[config.mk]
export PLATFORM = asap7
export DESIGN_NAME = fetch_stage
export DESIGN_NICKNAME = d
export VERILOG_FILES = /design/src/rtl/rv32i_pkg.sv /design/src/rtl/if_id_reg.sv /design/src/rtl/fetch_stage.sv
export SDC_FILE = /design/constraint.sdc
export NUM_CORES = 1
export LEC_CHECK = 0
export ABC_CLOCK_PERIOD_IN_PS = 370
export BUFFER_PORTS_ARGS = -buffer_cell BUFx2_ASAP7_75t_R
export CAP_MARGIN = 20
export CORE_UTILIZATION = 40
export CORNER = TC
export CTS_BUF_LIST = BUFx4_ASAP7_75t_R BUFx8_ASAP7_75t_R
export CTS_CLUSTER_DIAMETER = 15
export DETAILED_ROUTE_END_ITERATION = 8
export PLACE_DENSITY = 0.66
export RECOVER_POWER = 25
export SLEW_MARGIN = 30
export SYNTH_ARGS = -nofsm -noshare
export SYNTH_HDL_FRONTEND = slang
export SYNTH_SLANG_ARGS = --single-unit
export TNS_END_PERCENT = 5
[constraint.sdc]
# times in ps, capacitances in fF
create_clock -name clk -period 370 [get_ports clk]
set_clock_uncertainty 10 [all_clocks]
set_input_delay 55.5 -clock clk [delete_from_list [all_inputs] [get_ports clk]]
set_output_delay 55.5 -clock clk [all_outputs]
set_load 1 [all_outputs]
[src/rtl/rv32i_pkg.sv]
`default_nettype none
// ============================================================================
//  Module   : rv32i_pkg
//  Brief    : Shared RV32I constants and the IF/ID pipeline-register record.
//  Revision : 1.0
// ============================================================================
package rv32i_pkg;

  localparam int          XLEN_DEFAULT     = 32;
  localparam logic [31:0] NOP_INSTR        = 32'h0000_0013;
  localparam logic [31:0] RESET_PC_DEFAULT = 32'h0000_0000;

  typedef struct packed {
    logic [31:0]             instr;
    logic [XLEN_DEFAULT-1:0] pc;
    logic [XLEN_DEFAULT-1:0] pcplus4;
    logic                    valid;
  } ifid_t;

  // Canonical bubble: a NOP tagged invalid with zeroed PCs.
  function automatic ifid_t ifid_bubble();
    ifid_t b;
    b.instr   = NOP_INSTR;
    b.pc      = '0;
    b.pcplus4 = '0;
    b.valid   = 1'b0;
    return b;
  endfunction

endpackage
`default_nettype wire

[src/rtl/if_id_reg.sv]
`default_nettype none
// ============================================================================
//  Module   : if_id_reg
//  Brief    : IF/ID pipeline register; reset > flush > stall > capture.
//  Revision : 1.0
// ============================================================================
module if_id_reg
  import rv32i_pkg::*;
(
  input  logic  clk,
  input  logic  rst,
  input  logic  i_flush,
  input  logic  i_stall,
  input  ifid_t i_d,
  output ifid_t o_q
);

  ifid_t r_q;

  always_ff @(posedge clk) begin
    if (rst) begin
      r_q <= ifid_bubble();
    end else if (i_flush) begin
      r_q <= ifid_bubble();
    end else if (!i_stall) begin
      r_q <= i_d;
    end
  end

  assign o_q = r_q;

endmodule
`default_nettype wire

[src/rtl/fetch_stage.sv]
`default_nettype none
// ============================================================================
//  Module   : fetch_stage
//  Brief    : RV32I fetch stage: PC, next-PC mux, IF/ID register, perf counters
//             (counters built only when FETCH_PERF_EN is defined).
//  Revision : 1.0
// ============================================================================
module fetch_stage
  import rv32i_pkg::*;
#(
  parameter int              XLEN     = XLEN_DEFAULT,
  parameter logic [XLEN-1:0] RESET_PC = RESET_PC_DEFAULT
) (
  input  logic            clk,
  input  logic            rst,
  input  logic            stall_f_i,
  input  logic            stall_d_i,
  input  logic            flush_d_i,
  input  logic            redirect_i,
  input  logic [XLEN-1:0] redirect_target_i,
  output logic [XLEN-1:0] imem_addr_o,
  input  logic [31:0]     imem_rdata_i,
  output logic [31:0]     instr_d,
  output logic [XLEN-1:0] pc_d,
  output logic [XLEN-1:0] pcplus4_d,
  output logic            valid_d,
  output logic            misalign_o,
  output logic [31:0]     fetch_count_o,
  output logic [31:0]     flush_count_o
);

  logic [XLEN-1:0] r_pc_f;
  logic [XLEN-1:0] w_pc_plus4;
  logic [XLEN-1:0] w_pc_next;
  logic            r_misalign;
  logic            w_bubble;
  logic            w_capture;
  ifid_t           w_ifid_d;
  ifid_t           w_ifid_q;

  assign w_pc_plus4 = r_pc_f + XLEN'(4);

  always_comb begin
    w_pc_next = w_pc_plus4;
    if (redirect_i) begin
      w_pc_next = {redirect_target_i[XLEN-1:2], 2'b00};
    end else if (stall_f_i) begin
      w_pc_next = r_pc_f;
    end
  end

  always_ff @(posedge clk) begin
    if (rst) begin
      r_pc_f     <= RESET_PC;
      r_misalign <= 1'b0;
    end else begin
      r_pc_f     <= w_pc_next;
      r_misalign <= redirect_i & (|redirect_target_i[1:0]);
    end
  end

  // A redirect also squashes the wrong-path word fetched this cycle.
  assign w_bubble  = flush_d_i | redirect_i;
  assign w_capture = ~w_bubble & ~stall_d_i;

  always_comb begin
    w_ifid_d.instr   = imem_rdata_i;
    w_ifid_d.pc      = r_pc_f;
    w_ifid_d.pcplus4 = w_pc_plus4;
    w_ifid_d.valid   = 1'b1;
  end

  if_id_reg u_if_id_reg (
    .clk     (clk),
    .rst     (rst),
    .i_flush (w_bubble),
    .i_stall (stall_d_i),
    .i_d     (w_ifid_d),
    .o_q     (w_ifid_q)
  );

  assign imem_addr_o = r_pc_f;
  assign instr_d     = w_ifid_q.instr;
  assign pc_d        = w_ifid_q.pc;
  assign pcplus4_d   = w_ifid_q.pcplus4;
  assign valid_d     = w_ifid_q.valid;
  assign misalign_o  = r_misalign;

`ifdef FETCH_PERF_EN
  logic [31:0] r_fetch_count;
  logic [31:0] r_flush_count;

  always_ff @(posedge clk) begin
    if (rst) begin
      r_fetch_count <= '0;
      r_flush_count <= '0;
    end else begin
      if (w_capture) r_fetch_count <= r_fetch_count + 32'd1;
      if (w_bubble)  r_flush_count <= r_flush_count + 32'd1;
    end
  end

  assign fetch_count_o = r_fetch_count;
  assign flush_count_o = r_flush_count;
`else
  logic w_unused_capture;
  assign w_unused_capture = w_capture;
  assign fetch_count_o    = 32'h0;
  assign flush_count_o    = 32'h0;
`endif

endmodule
`default_nettype wire

# --- After elaboration in Yosys (flattened, before gate mapping) ---
# Cells that the tools add are included.
totals:
  inputBits: 70
  out_inout_bits: 194
  reg_bits: 130
op_classes:
  addsub: 1
  bitwise: 2
  n_reduce_logical: 3
  eq_ne: 1
  mux: 2
ops:
  columns: ["operator", "n"]
  rows:
  - ["$mux W32", 2]
  - ["$add A32 B3 Y32 const B", 1]
  - ["$reduce_or A2 Y1", 3]
  - ["$ne A2 B1 Y1 const B", 1]
  - ["$and A1 B1 Y1", 1]
  - ["$or A1 B1 Y1", 1]

# --- Depth between registers and ports, before layout ---
# Gate-level depths: netlist of run 1.
depth:
  word_depth: 3
  mapped_depth: 8
  depth_no_buf: 5

# --- By module ---
# Synthesis of run 1 repeated with hierarchy kept, for this count alone.
hier_totals:
  hier_cells: 781
  hier_area_um2: 94.187
modules_own_cells:
  columns: ["module", "area_per_inst_um2", "cells_per_inst", "instances"]
  rows:
  - ["if_id_reg", 55.900, 425, 1]
  - ["fetch_stage", 38.287, 356, 1]

# --- Least setup slack after synthesis of run 1 ---
# No wires, ideal clock.
synth_path:
  path_type: "reg-to-reg"
  start: "register r_pc_f[7], in the netlist imem_addr_o[7]"
  end: "register u_if_id_reg.r_q, in the netlist u_if_id_reg.o_q[26]"
  path_stages_with_launch: 8
  arrival_ps: 278.8
  path_buffers: 2
  required_time_ps: 342.1
  path_slack_ps: 63.3
  cell_sequence: "DFFHQNx1 > OR3x1 > BUFx3 > OR3x2 > BUFx6f > OR4x1 > AOI211x1 > OA21x2"
synth_between:
  elab_chain_len: 1
synth_rtl:
  columns: ["item", "line_no", "source"]
  rows:
  - ["start: declaration", "fetch_stage.sv:32", "logic [XLEN-1:0] r_pc_f;"]
  - ["start signal: assignment", "fetch_stage.sv:57", "r_pc_f <= w_pc_next;"]
  - ["$add A32 B3 Y32", "fetch_stage.sv:41", "assign w_pc_plus4 = r_pc_f + XLEN'(4);"]
  - ["end signal: assignment", "if_id_reg.sv:22", "r_q <= ifid_bubble();"]
  - ["end signal: assignment", "if_id_reg.sv:24", "r_q <= ifid_bubble();"]
  - ["end signal: assignment", "if_id_reg.sv:26", "r_q <= i_d;"]
  - ["end: declaration", "if_id_reg.sv:18", "ifid_t r_q;"]
# Every way passes these cells.
# A chain may end at the register's enable or synchronous reset.

==> results of run 1 <==
[final cells by class]
cell class	count	area [um2]	share of cell area
clock buffers	21	3.53	0.0314
clock inverters	11	0.816	0.00727
inverters	132	5.79	0.0515
multi-input cells	419	42.5	0.378
flip-flops and latches	124	36.2	0.322
well taps	114	3.32	0.0296
tie cells	70	3.06	0.0273
repair buffers	232	17.1	0.153
[routing by layer]
layer  routed length (um)  part of all wire  GRT usage  up-vias
M1                      -                 -          -     2879
M2                    957              0.40      0.219     3746
M3                    985              0.41      0.156      602
M4                    312              0.13     0.0398      166
M5                    129             0.054     0.0332        0
M6                      0                 0          0        0
M7                      0                 0          0        -
[synthesized netlist by cell type]
cell	count
AND5x1	2
OR3x1	40
AO221x1	1
AOI221x1	1
INVx1	132
BUFx4f	2
OA31x2	1
AND2x2	28
NOR3x1	2
AOI21x1	7
DFFHQNx1	124
OR5x1	3
BUFx3	3
AND3x1	26
AOI211x1	4
NAND2x1	50
OA21x2	31
XNOR2x2	15
OAI21x1	12
TIELOx1	1
OR3x2	1
OR2x2	37
OA211x2	74
BUFx6f	4
BUFx2	148
OR4x1	18
NOR2x1	21
AND4x1	8
AO32x1	8
AO21x1	29
[per-stage QoR]
stage                     hold WS [ps]  setup slack [ps]  utilization  cell area (um2)  power, uW
after floorplan                   52.6              63.3            -             99.3        545
after global placement            55.7              53.3        0.448              107        563
after detailed placement          56.8              51.8        0.448              107        563
after CTS                       0.0370              43.5        0.471              112        912
after global routing             0.699              25.8        0.472              112        934
final                             3.90              28.0        0.472              112        909
[repair_timing]
| action | CTS | global route |
|---|---|---|
| hold buffers | 14 | 6 |
| endpoints found under the hold margin | 13 | 5 |
| setup endpoints to repair | 0 | 0 |
[kinds of logic after synthesis]
kind of cell	count (synthesis)
buf+inv	289
compound gates	168
flops	124
simple gates	236
other cells	1
xor+xnor	15
[flip-flops by register name, summed over array words and instances, names as in the netlist]
| register | flops |
|---|---|
| imem_addr_o | 30 |
| misalign_o | 1 |
| u_if_id_reg.o_q | 93 |
[how the worst max path moves through the flow]
stage	from	cells after the start	endpoint	slack, ps
3_5_place_dp	imem_addr_o[11]	5	imem_addr_o[22]	52
6_report	stall_d_i	6	u_if_id_reg.o_q[7]	28
3_3_place_gp	imem_addr_o[11]	5	imem_addr_o[22]	53
4_1_cts	imem_addr_o[11]	5	u_if_id_reg.o_q[22]	43
2_1_floorplan	imem_addr_o[7]	7	u_if_id_reg.o_q[26]	63
5_1_grt	stall_d_i	5	u_if_id_reg.o_q[24]	26
[power by group]
group	switching, uW	internal (uW)
logic	66.1	63.7
clock network	162	193
registers	11.4	413
[critical path, delay by kind of cell]
kind	cells	cell delay, ps
compound gates	1	16
simple gates	2	59
buf+inv	3	208
[layout by cell type (no fill, tap or decap), types with 3 or more instances in the layout]
cell and n:
AND2x2 28, AND3x1 26, AND4x1 8, AO21x1 29
AO32x1 8, AOI211x1 4, AOI21x1 7, BUFx2 217
BUFx3 15, BUFx8 19, DFFHQNx1 124, INVx1 131
INVx2 4, INVx3 5, NAND2x1 50, NOR2x1 21
OA211x2 74, OA21x2 31, OAI21x1 12, OR2x2 37
OR3x1 40, OR4x1 18, OR5x1 3, TIELOx1 70
XNOR2x2 15
==> impl_metrics.csv, run 1 <==
group,metric,value,unit
outcome,status,"finished clean",
timing,setup_violations,0,
clock_tree,cts_resized,0,
clock_tree,htreeDepth,4,
min_path,min_from,"redirect_target_i[10]",
min_path,hold_class,"in -> reg",
yosys,synth_xor_area_frac,0.0250,
worst_setup_path,critPathCaptureType,"register",
worst_setup_path,slowest_stage,"BUFx2",
clock_tree,cts.sinks,124,
timing,slew_viol_final,0,
yosys,synth_comb_area_leader,"simple AND/OR/NAND/NOR gates",
cells_and_area,area_delta_synth_final,16.6,%
detailed_routing,drtIter0Drc,175,
yosys,synth_top_area_share,0.375,
global_routing,overflow,0,
yosys,syn_area_per_cell,0.116,um2
timing,rsz0062_at_grt,"false",
cells_and_area,fillers,1297,
placement,gp_congestion,0.590,
global_routing,grt_max_degree,116,
placement,port_buffers,193,
die,fp.dieH,17.5,um
clock_tree,postCtsSetupBuffers,0,
global_routing,grt_pass1_wl,3500,um
yosys,yosys_warnings,1,
yosys,ys_types,30,
detailed_routing,ant_nets,0,
placement,place_hpwl,1760,um
yosys,synthAdderAreaFrac,0,
worst_setup_path,r2r_end,"u_if_id_reg.o_q[22]",
global_routing,grt_pass1_vias,6546,
clock_tree,clock_latency,79,ps
cells_and_area,fin_cells,1123,
timing,fmax,2920,MHz
die,core-area,238,um2
cells_and_area,layout.nets,1066,
global_routing,grtUsageTotal,0.0904,
yosys,yosysTopAreaCell,"DFFHQNx1",
worst_setup_path,slowest_delay,99,ps
detailed_routing,wl_per_cell,2.12,um
timing,period_needed,342,ps
die,die_x,17.5,um
cells_and_area,layout-drive-gt1-share,0.448,
die,fp-row-count,57,
yosys,syn_area,96.3,um2
cells_and_area,n_antenna_cell,0,
worst_setup_path,cp_max_fo,60,
worst_setup_path,path_cells,"BUFx2 > BUFx2 > BUFx3 > AND2x2 > AO21x1 > AND2x2",
worst_setup_path,crit_path_start_kind,"primary input",
clock_tree,clk_path_buf_depth,2,
yosys,yosysSeqAreaShare,0.375,
min_path,worstHoldPathCells,4,
power,leakage,0.102,uW
worst_setup_path,arrival,393,ps
min_path,worstHoldEndpoint,"imem_addr_o[10]",
yosys,synth-simple-area-share,0.221,
die,io_pins,264,
die,die_area,307,um2
clock_tree,cts_inserted_buffers,17,
yosys,postSynthCellCount,833,
clock_tree,cts_tree,"built",
worst_setup_path,criticalPathCategory,"in -> reg",
timing,fin_setup_tns,0,ps
worst_setup_path,r2r-start,"imem_addr_o[11]",
worst_setup_path,r2r_cells,5,
timing,hold_violations,0,
worst_setup_path,r2r_slack,39,ps
detailed_routing,first_pass_iters,6,
detailed_routing,drc,0,
clock_tree,clk_pin_slew_worst_paths,17,ps
timing,fin_crit_sh,0.924,
clock_tree,clk_root_buffer_cell,"BUFx4",
detailed_routing,vias_per_cell,6.58,
yosys,ys_ff_latch,124,
yosys,synth_compound_area_frac,0.195,
yosys,netlist_top_cells_area,"DFFHQNx1 (38%), BUFx2 (11%), OA211x2 (9.0%)",
power,peakVddDrop,3.20,mV
job,cap_violations,0,
die,start_util,0.405,
detailed_routing,totalWireLength,2380,um
placement,dpl.cell_count,1070,
timing,worstMarginPinSlew,267,ps
power,p_per_area,8090,nW/um2
worst_setup_path,critPathRequiredTime,421,ps
timing,max_slew_margin,0.166,
detailed_routing,num_vias,7393,
No activity file was read; power rests on OpenSTA's default activity.
==> inputs of run 2 (changes only) <==
--- a/config.mk
+++ b/config.mk
@@ -6,7 +6,7 @@
 export NUM_CORES = 1
 export LEC_CHECK = 0
 export ABC_CLOCK_PERIOD_IN_PS = 370
-export BUFFER_PORTS_ARGS = -buffer_cell BUFx2_ASAP7_75t_R
+export BUFFER_PORTS_ARGS = -buffer_cell BUFx4_ASAP7_75t_R
 export CAP_MARGIN = 20
 export CORE_UTILIZATION = 40
 export CORNER = TC
==> constraint.sdc (replaced) <==
# times in ps, capacitances in fF
create_clock -name clk -period 370 [get_ports clk]
set_clock_uncertainty 10 [all_clocks]
set_input_delay 111 -clock clk [delete_from_list [all_inputs] [get_ports clk]]
set_output_delay 111 -clock clk [all_outputs]
set_load 1 [all_outputs]
==> impl_metrics.csv, run 2 (synthesized netlist as in run 1, its figures left out) <==
group,metric,value,unit
outcome,status,"finished clean",
worst_setup_path,crit_path_start_kind,"register",
die,core-area,238,um2
clock_tree,clock_latency,78,ps
timing,setup_slack,19.8,ps
timing,fin_crit_sh,0.946,
power,leakage,0.116,uW
clock_tree,ctsHoldBuffers,0,
die,start_util,0.405,
placement,gp_congestion,0.567,
timing,max_slew_margin,0.568,
timing,whs,52.7,ps
die,fp.dieH,17.5,um
cells_and_area,postLayoutCellArea,117,um2
cells_and_area,multi_input_area,42.5,um2
detailed_routing,vias_per_cell,6.59,
die,die_area,307,um2
job,cap_violations,0,
cells_and_area,layout.cells.most_common,"BUFx4",
global_routing,overflow,0,
timing,fmax,2860,MHz
timing,period_needed,350,ps
placement,place_hpwl,1810,um
global_routing,grt_max_degree,67,
clock_tree,clk_path_buf_depth,2,
timing,slew_viol_final,0,
timing,setup_violations,0,
cells_and_area,mostFrequentLayoutCells,"BUFx4 (197), INVx1 (131), DFFHQNx1 (124)",
clock_tree,clk_root_buffer_cell,"BUFx4",
die,fp-row-count,57,
cells_and_area,area_delta_synth_final,21.6,%
detailed_routing,totalWireLength,2370,um
min_path,hold_class,"in -> reg",
worst_setup_path,arrival,229,ps
placement,port_buffers,193,
clock_tree,cts_resized,0,
power,peakVddDrop,2.69,mV
clock_tree,cts.sinks,124,
die,die_x,17.5,um
clock_tree,postCtsSetupBuffers,0,
detailed_routing,ant_nets,0,
placement,place_area,113,um2
cells_and_area,fin_util,0.493,
detailed_routing,num_vias,7324,
cells_and_area,seq_area,36.2,um2
cells_and_area,layout.nets,1055,
detailed_routing,drtIter0Drc,147,
detailed_routing,first_pass_iters,4,
timing,worstMarginPinSlew,138,ps
global_routing,grt_pass1_wl,3490,um
clock_tree,cts_inserted_buffers,17,
clock_tree,cts_tree,"built",
clock_tree,clk_pin_slew_worst_paths,17,ps
worst_setup_path,cp_max_fo,7,
timing,fin_setup_tns,0,ps
die,io_pins,264,
cells_and_area,fillers,1297,
global_routing,grt_pass1_vias,6516,
detailed_routing,wl_per_cell,2.13,um
clock_tree,htreeDepth,4,
power,p_per_area,7700,nW/um2
global_routing,grtUsageTotal,0.0907,
worst_setup_path,criticalPathCategory,"reg -> out",
timing,rsz0062_at_grt,"false",
worst_setup_path,critPathCaptureType,"output pin",
timing,hold_violations,0,
detailed_routing,drc,0,
cells_and_area,largest_register_ffs,93,
placement,dp_slack,38.7,ps
cells_and_area,n_antenna_cell,0,
cells_and_area,layout-drive-gt1-share,0.441,
worst_setup_path,critPathRequiredTime,249,ps
## run 2: power by group
group / switching (uW) / total [uW] / internal, uW
Sequential: 9.08 / 422 / 413
Combinational: 67.7 / 146 / 78.2
Clock: 153 / 334 / 181
## run 2: metal layers
metal	track usage	up-vias	wire length, um
M1	-	2856	-
M2	0.227	3791	980
M3	0.154	527	990
M4	0.0377	150	275
M5	0.0308	0	120
M6	0	0	0
M7	0	-	0
## run 2: area by class of cell
| class | instances | share of cell area |
|---|---|---|
| Multi-Input combinational cell | 419 | 0.363 |
| Tie cell | 70 | 0.0261 |
| Clock inverter | 9 | 0.00498 |
| Sequential cell | 124 | 0.309 |
| Tap cell | 114 | 0.0284 |
| Clock buffer | 22 | 0.0291 |
| Timing Repair Buffer | 221 | 0.190 |
| Inverter | 132 | 0.0494 |
## run 2: worst max-delay path, cell delays in order, from the launching register on
cell and delay (ps):
DFFHQNx1 82, BUFx3 35, INVx1 8, BUFx4 25
## run 2: worst paths after layout
path	start	endpoint	slack [ps]	depth (start not counted)
worst max-delay path	imem_addr_o[16]	imem_addr_o[16]	20	3
worst min-delay path	redirect_target_i[19]	imem_addr_o[19]	53	3
worst max register to register	imem_addr_o[8]	u_if_id_reg.o_q[22]	33	5
worst min register to register	u_if_id_reg.o_q[17]	u_if_id_reg.o_q[17]	56	3
## run 2: per-stage QoR
stage,std cells,power (uW)
floorplan,902,545
global placement,1080,581
detailed placement,1080,581
CTS,1111,906
global route,1111,925
finish,1111,902
==> inputs of run 3 (changes only) <==
--- a/config.mk
+++ b/config.mk
@@ -5,7 +5,7 @@
 export SDC_FILE = /design/constraint.sdc
 export NUM_CORES = 1
 export LEC_CHECK = 0
-export ABC_CLOCK_PERIOD_IN_PS = 370
+export ABC_CLOCK_PERIOD_IN_PS = 440
 export BUFFER_PORTS_ARGS = -buffer_cell BUFx4_ASAP7_75t_R
 export CAP_MARGIN = 20
 export CORE_UTILIZATION = 40
@@ -15,6 +15,7 @@
 export DETAILED_ROUTE_END_ITERATION = 8
 export PLACE_DENSITY = 0.66
 export RECOVER_POWER = 25
+export SETUP_SLACK_MARGIN = 10.0
 export SLEW_MARGIN = 30
 export SYNTH_ARGS = -nofsm -noshare
 export SYNTH_HDL_FRONTEND = slang
==> constraint.sdc (replaced) <==
# times in ps, capacitances in fF
create_clock -name clk -period 440 [get_ports clk]
set_clock_uncertainty 10 [all_clocks]
set_input_delay 132 -clock clk [delete_from_list [all_inputs] [get_ports clk]]
set_output_delay 132 -clock clk [all_outputs]
set_load 1 [all_outputs]
==> impl_metrics.csv, run 3 (synthesized netlist as in run 1, its figures left out) <==
group,metric,value,unit
clock_tree,cts_inserted_buffers,17,
cells_and_area,fillers,1312,
die,fp.dieH,17.5,um
cells_and_area,layout-drive-gt1-share,0.432,
timing,period_needed,389,ps
clock_tree,htreeDepth,4,
clock_tree,cts_resized,0,
cells_and_area,fin_cells,1094,
detailed_routing,drtIter0Drc,236,
timing,hold_violations,0,
global_routing,grt_max_degree,116,
clock_tree,clk_path_buf_depth,2,
placement,dpl.cell_count,1063,
detailed_routing,first_pass_iters,3,
power,power,769,uW
power,leakage,0.114,uW
cells_and_area,largest_register_ffs,93,
placement,port_buffers,193,
clock_tree,cts_tree,"built",
min_path,worstHoldPathCells,3,
global_routing,grt_pass1_vias,6392,
global_routing,grtUsageTotal,0.0895,
worst_setup_path,r2r_end,"u_if_id_reg.o_q[22]",
cells_and_area,multi_input_area,42.5,um2
cells_and_area,n_antenna_cell,0,
die,die_x,17.5,um
clock_tree,clk_pin_slew_worst_paths,15,ps
global_routing,overflow,0,
timing,max_slew_margin,0.166,
worst_setup_path,arrival,440,ps
global_routing,grt_pass1_wl,3460,um
worst_setup_path,r2r-start,"imem_addr_o[5]",
detailed_routing,vias_per_cell,6.60,
timing,fin_crit_sh,0.885,
cells_and_area,seq_area,36.2,um2
worst_setup_path,criticalPathCategory,"in -> reg",
worst_setup_path,cp_max_fo,63,
power,p_per_area,6620,nW/um2
timing,rsz0062_at_grt,"false",
detailed_routing,ant_nets,0,
die,core-area,238,um2
clock_tree,clock_latency,80,ps
power,peakVddDrop,2.10,mV
min_path,worstHoldEndpoint,"u_if_id_reg.o_q[17]",
timing,slew_viol_final,0,
timing,fin_setup_tns,0,ps
clock_tree,cts.sinks,124,
timing,worstMarginPinSlew,267,ps
detailed_routing,totalWireLength,2320,um
worst_setup_path,critPathCaptureType,"register",
detailed_routing,wl_per_cell,2.12,um
cells_and_area,layout.nets,1039,
min_path,min_from,"u_if_id_reg.o_q[17]",
cells_and_area,area_delta_synth_final,20.6,%
clock_tree,clk_root_buffer_cell,"BUFx4",
cells_and_area,mostFrequentLayoutCells,"BUFx4 (196), INVx1 (131), DFFHQNx1 (124)",
timing,setup_violations,0,
clock_tree,postCtsSetupBuffers,0,
clock_tree,ctsHoldBuffers,0,
die,start_util,0.405,
cells_and_area,layout.cells.most_common,"BUFx4",
min_path,hold_class,"reg -> reg",
job,cap_violations,0,
detailed_routing,drc,0,
worst_setup_path,crit_path_start_kind,"primary input",
outcome,status,"finished clean",
worst_setup_path,critPathRequiredTime,491,ps
die,io_pins,264,
timing,fmax,2570,MHz
placement,place_hpwl,1750,um
placement,gp_congestion,0.557,
worst_setup_path,r2r_slack,77,ps
worst_setup_path,r2r_cells,5,
die,die_area,307,um2
detailed_routing,num_vias,7220,
die,fp-row-count,57,
==> run 3: per-stage QoR <==
stage | util | cell area (um2) | hold slack (ps) | setup WS, ps
global placement | 0.470 | 112 | 55.9 | 88.0
global route | 0.489 | 116 | 60.2 | 61.4
CTS | 0.488 | 116 | 56.9 | 75.0
detailed placement | 0.470 | 112 | 56.8 | 87.9
finish | 0.489 | 116 | 56.4 | 50.5
floorplan | - | 99.3 | 56.4 | 93.0
==> run 3: per-layer routing <==
metal  global-route usage  vias up  routed length [um]
M4                 0.0327      148                 246
M1                      -     2823                   -
M2                  0.234     3737                 992
M5                 0.0321        2                 123
M7                      0        -                   0
M6                      0        0                   1
M3                  0.146      510                 958
==> run 3: worst max-delay path: stages <==
cell    delay [ps]
BUFx4           21
BUFx2          102
BUFx24          71
AND2x2          29
AO21x1          15
AND2x2          19
==> run 3: layout make-up <==
class	count	share of cell area
multi-input combinational	419	0.366
inverter	132	0.0498
tie	70	0.0264
sequential	124	0.311
timing repair buffer	205	0.182
clock buffer	23	0.0321
tap	114	0.0286
clock inverter	7	0.00427
==> run 3: worst max-delay path by stage <==
stage                               from             endpoint  slack, ps  cells past startpoint
final                          stall_d_i   u_if_id_reg.o_q[7]         51                      6
after global routing           stall_d_i   u_if_id_reg.o_q[7]         61                      6
after CTS                 imem_addr_o[6]       imem_addr_o[6]         75                      2
after detailed placement             rst  u_if_id_reg.o_q[25]         88                      6
after global placement               rst  u_if_id_reg.o_q[25]         88                      6
after floorplan               redirect_i  u_if_id_reg.o_q[58]         93                      6
==> run 3: report_power, final <==
| part | internal, uW | total [uW] | switching [uW] |
|---|---|---|---|
| Combinational | 63.8 | 116 | 52.2 |
| Clock | 166 | 294 | 128 |
| Sequential | 347 | 359 | 11.5 |
